==> config.mk <==
export PLATFORM = ihp-sg13g2
export DESIGN_NAME = addr_stream_reader
export DESIGN_NICKNAME = d
export VERILOG_FILES = /design/src/rtl/addr_stream_reader.sv
export SDC_FILE = /design/constraint.sdc
export NUM_CORES = 1
export LEC_CHECK = 0
export ABC_CLOCK_PERIOD_IN_PS = 1350
export BUFFER_PORTS_ARGS = -buffer_cell sg13g2_buf_2
export CORE_ASPECT_RATIO = 0.75
export CORE_MARGIN = 20
export CORE_UTILIZATION = 40
export DETAILED_ROUTE_END_ITERATION = 6
export GPL_ROUTABILITY_DRIVEN = 1
export HOLD_SLACK_MARGIN = 0.03
export PLACE_DENSITY = 0.61
export SKIP_CTS_REPAIR_TIMING = 1
export SLEW_MARGIN = 40
export SYNTH_ARGS = -nofsm -noshare
export SYNTH_HDL_FRONTEND = slang
export SYNTH_SLANG_ARGS = --single-unit
==> constraint.sdc <==
create_clock -name clk -period 1.35 [get_ports clk]
set_input_delay 0.0675 -clock clk [delete_from_list [all_inputs] [get_ports clk]]
set_output_delay 0.0675 -clock clk [all_outputs]
set_load 0.01 [all_outputs]
==> src/rtl/addr_stream_reader.sv <==
// Address-stream consumer: issues one memory read per accepted address and buffers the
// returning data in a credit-protected FIFO. Define ADDR_STREAM_READER_CNT_EN to add beat_cnt.
module addr_stream_reader #(
    parameter int ADDR_W   = 10,
    parameter int DATA_W   = 32,
    parameter int READ_LAT = 1,
    parameter int DEPTH    = 4
) (
    input  logic              clk,
    input  logic              rst,
    input  logic              run,
    input  logic              addr_valid,
    output logic              addr_ready,
    input  logic [ADDR_W-1:0] addr,
    input  logic              gen_done,
    output logic              mem_en,
    output logic [ADDR_W-1:0] mem_addr,
    input  logic [DATA_W-1:0] mem_rdata,
    output logic              data_valid,
    input  logic              data_ready,
    output logic [DATA_W-1:0] data,
`ifdef ADDR_STREAM_READER_CNT_EN
    output logic [ADDR_W-1:0] beat_cnt,
`endif
    output logic              done
);

    localparam int PW = $clog2(DEPTH);
    localparam int CW = PW + 1;
    localparam int OW = CW + 1;

    logic [DATA_W-1:0]   storage [DEPTH];
    logic [PW-1:0]       head_q, tail_q;
    logic [CW-1:0]       count_q, count_n;
    logic [READ_LAT-1:0] vld_q, vld_n;
    logic                seen_q, seen_n;
    logic                done_q, done_n;
    logic [OW-1:0]       inflight, inflight_n, occupied;
    logic                fire, push, pop;

    // Credits count both buffered words and reads still on their way back.
    always_comb begin
        inflight = '0;
        for (int i = 0; i < READ_LAT; i++) begin
            inflight = inflight + OW'(vld_q[i]);
        end
        occupied   = OW'(count_q) + inflight;
        addr_ready = rst && !run && (occupied < OW'(DEPTH));
        fire       = addr_valid && addr_ready;
        push       = vld_q[READ_LAT-1];
        data_valid = (count_q != '0);
        pop        = data_valid && data_ready;
    end

    assign mem_en   = fire;
    assign mem_addr = addr;
    assign data     = storage[head_q];
    assign done     = done_q;

    // done looks at the post-edge state so it rises in the same cycle the block goes empty.
    always_comb begin
        vld_n[0] = fire;
        for (int i = 1; i < READ_LAT; i++) begin
            vld_n[i] = vld_q[i-1];
        end
        inflight_n = '0;
        for (int i = 0; i < READ_LAT; i++) begin
            inflight_n = inflight_n + OW'(vld_n[i]);
        end
        count_n = count_q + CW'(push) - CW'(pop);
        seen_n  = seen_q || gen_done;
        done_n  = done_q || (seen_n && (inflight_n == '0) && (count_n == '0));
    end

    always_ff @(posedge clk) begin
        if (!rst || run) begin
            vld_q   <= '0;
            count_q <= '0;
            head_q  <= '0;
            tail_q  <= '0;
            seen_q  <= 1'b0;
            done_q  <= 1'b0;
        end else begin
            vld_q   <= vld_n;
            count_q <= count_n;
            head_q  <= head_q + PW'(pop);
            tail_q  <= tail_q + PW'(push);
            seen_q  <= seen_n;
            done_q  <= done_n;
        end
    end

    // Storage holds no control state, so it needs no reset.
    always_ff @(posedge clk) begin
        if (rst && !run && push) begin
            storage[tail_q] <= mem_rdata;
        end
    end

`ifdef ADDR_STREAM_READER_CNT_EN
    logic [ADDR_W-1:0] beat_q;

    always_ff @(posedge clk) begin
        if (!rst || run) begin
            beat_q <= '0;
        end else if (pop) begin
            beat_q <= beat_q + ADDR_W'(1);
        end
    end

    assign beat_cnt = beat_q;
`endif

endmodule

==> results of run 1 <==
routing by layer:
layer | track usage (%) | share of wire, %
Metal2 | 14.6 | 56
Metal3 | 9.96 | 44
Metal4 | 0.0613 | 0.46
Metal5 | 0 | 0
layout make-up:
cell class                 instances  area (sq um)  area share, %
sequential                       138          6760           44.7
multi-input combinational        214          4120           27.2
clock inverter                    10          54.4          0.360
clock buffer                      49          1500           9.95
inverter                           4          21.8          0.144
timing repair buffer             144          1660           11.0
tie                              138          1000           6.62
layout by cell type (no fill, tap or decap), types with 4 or more instances in the layout:
cell type,Yosys,layout
a21oi_1,4,4
and2_1,4,4
buf_1,15,12
buf_16,0,16
buf_2,7,88
buf_8,14,41
dfrbpq_1,138,136
dlygate4sd3_1,0,36
inv_1,4,14
mux2_1,125,125
mux4_1,32,32
nand2b_1,5,5
nor2_1,8,8
nor2b_1,4,4
nor3_2,4,5
tiehi,1,138
final timing paths:
check           startpoint             end  slack, ps
min reg2reg  storage[3][3]   storage[3][3]        310
max reg2reg      tail_q[0]  storage[1][31]        210
min             data_ready       head_q[0]         90
max              head_q[0]         data[7]        100
registers in the layout, indices dropped and copies added (netlist names):
signal,flops
storage,128
head_q,2
count_q,3
done,1
push,1
seen_q,1
tail_q,2
report_power, final:
group	internal, uW	switching, uW
Combinational	550	322
Sequential	6000	119
Clock	3530	1480
through the flow:
step	cells	setup WS (ps)	hold slack (ps)	instance area (sq um)	total power (uW)
4_1_cts	661	-155	-137	14500	12000
6_report	697	101	89.7	15100	12000
2_1_floorplan	530	332	154	12400	6630
3_5_place_dp	602	215	135	13000	6970
5_1_grt	697	16.0	103	15100	12400
3_3_place_gp	602	215	135	13000	6960
worst min-delay path, delay by kind of cell:
family,cells,cell delay [ps]
XOR/XNOR,1,70
buffers and inverters,2,180
AND/OR/NAND/NOR,2,100
logic make-up (layout without fill, tap and decap cells):
group           after synthesis  after routing
compound gates               12             12
mux                         160            160
xor+xnor                      4              4
simple gates                 38             38
buf+inv                      40            207
other cells                   1            138
flops                       138            138
==> run metrics, run 1 <==
Pwr Density 794 mW/mm^2; layout cell share with drive strength beyond 1 22.4%; CP Max Fanout 8; P&R area growth vs syn 32.7%; starting density of the core 41.9%; I/O Buffers 73; post-synthesis simple-gate area fraction 3.31%; syn avg cell area 29.0 sq um; max-fanout violation count 1; post-synthesis mux area share 31.1%; Post-Syn Area 0.0114 sq mm; GP Congestion 0.490; max-slew violations 0; Final period util 92.5%; total CTS buffers 49; Total Wirelength 19.3 mm; Synth Warn # 1; VDD IR-drop max 6.86 mV; Layout Skew 6.16 ps; area leader, netlist dfrbpq_1; Worst EP required 1280 ps; Critical Path Sink Type output pin; Buf/Inv on CP 2; clk sinks 138; largest net degree at the start of global routing 17; Clock Path Buffers 3; relative slew slack 88.9%; CTS tree done; DR vias 3,702; # setup viols final 0; Die Span Y 186 um; Largest stage delay, worst path 290 ps; CP delay by family, top flip-flops; Final Util 55.6%; min-delay worst type input pin to flip-flop; Vias/cell 5.31; main combinational cell family by area after synthesis multiplexers; CP max-delay cell dfrbpq_2; total gr overflow 0; first-pass GRT wire length 29.3 mm; Worst-path clk slew 20 ps; # H-tree levels 5; initial antenna violation count 0; failing checks max-fanout violations; WL/cell 27.7 um; Well Taps 0; Final nets 737; WL Metal4 89 um; FILL cells 1,374; RSZ-0062 raised after global routing no; Compound-Gate Fraction of Synth Area 1.10%; Netlist cell types 28; top-count cell post-synth dfrbpq_1; Reg2Reg Depth 4; Hold Fails Final Rpt 0; Die ar. 0.0437 sq mm; Row Count 37; Leakage 0.877 uW; Core ar. 0.0272 sq mm; # diodes 0; CP arrival 1180 ps; Gate Count Post-Synth 393; run status complete, but fails checks; Fmax 801 MHz; Metal2 wire length 10.8 mm; Synth area leaders dfrbpq_1, mux2_1, mux4_1; min Tclk post-route 1250 ps; fraction of synthesized cell area in xor and xnor cells 0.509%; post-DP HPWL 13.7 mm; commonest cells in the netlist dfrbpq_1, mux2_1, mux4_1; Metal3 wire length 8.48 mm; Setup TNS 0 ps; Die Wd 235 um; antenna viol nets, final 0; # DRC 0; Clock Latency Late Sink 370 ps; Root Driver buf_8; first-pass detailed-route iteration total 4; Worst Hold Depth 5; startpoint types flip-flop; critical path depth in cells 3; max_cap viols 0; Iteration-0 DRC Markers 113; worst path cell trace buf_1 > mux4_1 > buf_2; Tightest Pin Transition 280 ps; number of I/O pins 94; kind of critical path flip-flop to output pin; vias in the first global route 4,117; GRT Overall Usage 6.02%; commonest register cell after synthesis dfrbpq_1; sequential element share of the synthesized area 59.3%; register bit count reported by yosys 138; Yosys top cell area share 59.3%
No activity file was read; power rests on OpenSTA's default activity.
==> run 2: changes to the inputs <==
--- a/config.mk
+++ b/config.mk
@@ -9,11 +9,12 @@
 export BUFFER_PORTS_ARGS = -buffer_cell sg13g2_buf_2
 export CORE_ASPECT_RATIO = 0.75
 export CORE_MARGIN = 20
-export CORE_UTILIZATION = 40
+export CORE_UTILIZATION = 51
 export DETAILED_ROUTE_END_ITERATION = 6
 export GPL_ROUTABILITY_DRIVEN = 1
 export HOLD_SLACK_MARGIN = 0.03
-export PLACE_DENSITY = 0.61
+export MAX_ROUTING_LAYER = Metal4
+export PLACE_DENSITY = 0.84
 export SKIP_CTS_REPAIR_TIMING = 1
 export SLEW_MARGIN = 40
 export SYNTH_ARGS = -nofsm -noshare
==> run 2 against run 1 <==
  * The flow still finishes with violations (max-fanout violations)
  * First-iteration DRC count grew 78%
  * Final cell count increased by 0.43%
  * Wire length increased by 5.2%
  * Clock skew about the same
  * Non-clock buffer count up 3
  * Sequential power about the same
  * Power is 0.25% higher
  * Maximum frequency down 2.2%
  * Combinational power is 2% higher
  * Global-route usage increased by 4.7 points
  * Largest cell class unchanged
==> run metrics, run 2 (synthesis gave the netlist of run 1 again) <==
relative slew slack 88.8% (-0.098 points); Layout Skew 6.51 ps (+0.348 ps); vias in the first global route 4,323 (+5.0%); VDD IR-drop max 10.6 mV (+55%); Worst-path clk slew 30 ps (about the same); Vias/cell 5.56 (+4.7%); RR Endpoint storage[3][19]; Final Util 70.3% (+15 points); max reg flops 128 (unchanged); Worst EP required 1280 ps (about the same); total gr overflow 0 (unchanged); GRT Overall Usage 10.8% (+4.7 points); Iteration-0 DRC Markers 201 (+78%); startpoint types flip-flop; CP Max Fanout 7 (-1); kind of critical path flip-flop to output pin; run status complete, but fails checks; RSZ-0062 raised after global routing no; clk sinks 138 (unchanged); CP max-delay cell mux4_1; commonest non-fill, non-tap cell in the layout tiehi; first-pass detailed-route iteration total 4 (unchanged); Largest stage delay, worst path 290 ps (about the same); P&R area growth vs syn 32.6% (about the same); I/O Buffers 73 (unchanged); CP arrival 1210 ps (+30 ps); layout cell share with drive strength beyond 1 22.1% (-0.24 points); Final period util 94.6% (+2.1 points); CP delay by family, top buffers and inverters; Tightest Pin Transition 282 ps (+2.45 ps); Die Span Y 169 um (-9.0%); Well Taps 0 (unchanged); number of I/O pins 94 (unchanged); Reg2Reg Depth 5 (+1); Die ar. 0.0360 sq mm (-18%); post-DP HPWL 14.5 mm (+5.7%); min Tclk post-route 1280 ps (+28.5 ps); R2R Setup Slk 200 ps (about the same); Fin Hold WS 113 ps (+23.2 ps); critical path depth in cells 3 (unchanged); Pwr Density 796 mW/mm^2 (+0.32%); max-fanout violation count 1 (unchanged); Clock Latency Late Sink 370 ps (about the same); max-slew violations 0 (unchanged); post-placement cell area 0.0129 sq mm (-0.22%); worst setup path endpoint data[27]; Clock Path Buffers 3 (unchanged); Row Count 33 (-11%); DR vias 3,891 (+5.1%); # H-tree levels 5 (unchanged); min-delay worst type input pin to flip-flop; Fmax 783 MHz (-2.2%); CTS tree done; largest net degree at the start of global routing 17 (unchanged); Top reg by flops storage; Reg area 0.00676 sq mm (unchanged); WL/cell 29.0 um (+4.8%); Design Area, Final 0.0151 sq mm (about the same); Leakage 0.530 uW (-40%); Final nets 740 (+0.41%); # DRC 0 (unchanged); total CTS buffers 49 (unchanged); Core ar. 0.0215 sq mm (-21%); failing checks max-fanout violations; Hold Fails Final Rpt 0 (unchanged); commonest cells after routing, fill and taps aside tiehi, dfrbpq_1, mux2_1; starting density of the core 53.0% (+11 points); GP Congestion 0.632 (+29%); Buf/Inv on CP 2 (unchanged); initial antenna violation count 0 (unchanged); Root Driver buf_8; worst path cell trace buf_4 > mux4_1 > buf_2; biggest regs storage: 128 flops, count_q: 3 flops; antenna viol nets, final 0 (unchanged); max_cap viols 0 (unchanged); Total Wirelength 20.3 mm (+5.2%); multi-input logic area 0.00412 sq mm (unchanged); first-pass GRT wire length 31.3 mm (+6.5%); Critical Path Sink Type output pin; worst r2r src tail_q[1]; # diodes 0 (unchanged); Setup crit start head_q[0]; FILL cells 860 (-37%); # setup viols final 0 (unchanged); Die Wd 213 um (-9.5%)
## run 2: cell count changes in the layout (fill, tap and decap cells not counted), sizes merged
| cell | change |
|---|---|
| buf | +3 |
## run 2: worst min-delay path by stage
stage	startpoint	to	slack [ps]	cells after the start
after global routing	data_ready	count_q[1]	110	5
after CTS	addr_valid	push	-140	2
after global placement	addr[9]	mem_addr[9]	140	0
final	data_ready	head_q[1]	110	5
after floorplan	addr_valid	push	150	1
after detailed placement	addr[9]	mem_addr[9]	140	0
## run 2: power by group
group          switching (uW)  internal [uW]  total, uW
Clock                    1490           3530       5020
Combinational             339            548        887
Sequential                134           6000       6130
## run 2: tightest hold or removal path: stages
cell     delay (ps)
buf_2            60
buf_1           130
nand3_1          80
xor2_1           80
nor2_1           30
## run 2: metal layers
metal / vias up / GRT usage (%) / wire [um]
Metal1: 2051 / - / -
Metal4: 0 / 0.0250 / 169
Metal3: 31 / 12.1 / 8720
Metal5: - / - / 0
Metal2: 1809 / 19.7 / 11400
## run 2: area by class of cell
class	count	area share (%)
Sequential cell	138	44.8
Inverter	4	0.144
Clock inverter	10	0.360
Clock buffer	49	9.95
Timing Repair Buffer	147	10.9
Tie cell	138	6.63
Multi-Input combinational cell	214	27.2
## run 2: per-stage QoR
step | power (uW) | instances | setup TNS (ps) | worst slack (ps)
floorplan | 6630 | 530 | 0 | 332
global placement | 6950 | 605 | 0 | 250
detailed placement | 6990 | 605 | 0 | 209
CTS | 12000 | 664 | -1810 | -105
global route | 12400 | 700 | 0 | 1.54
finish | 12000 | 700 | 0 | 72.8
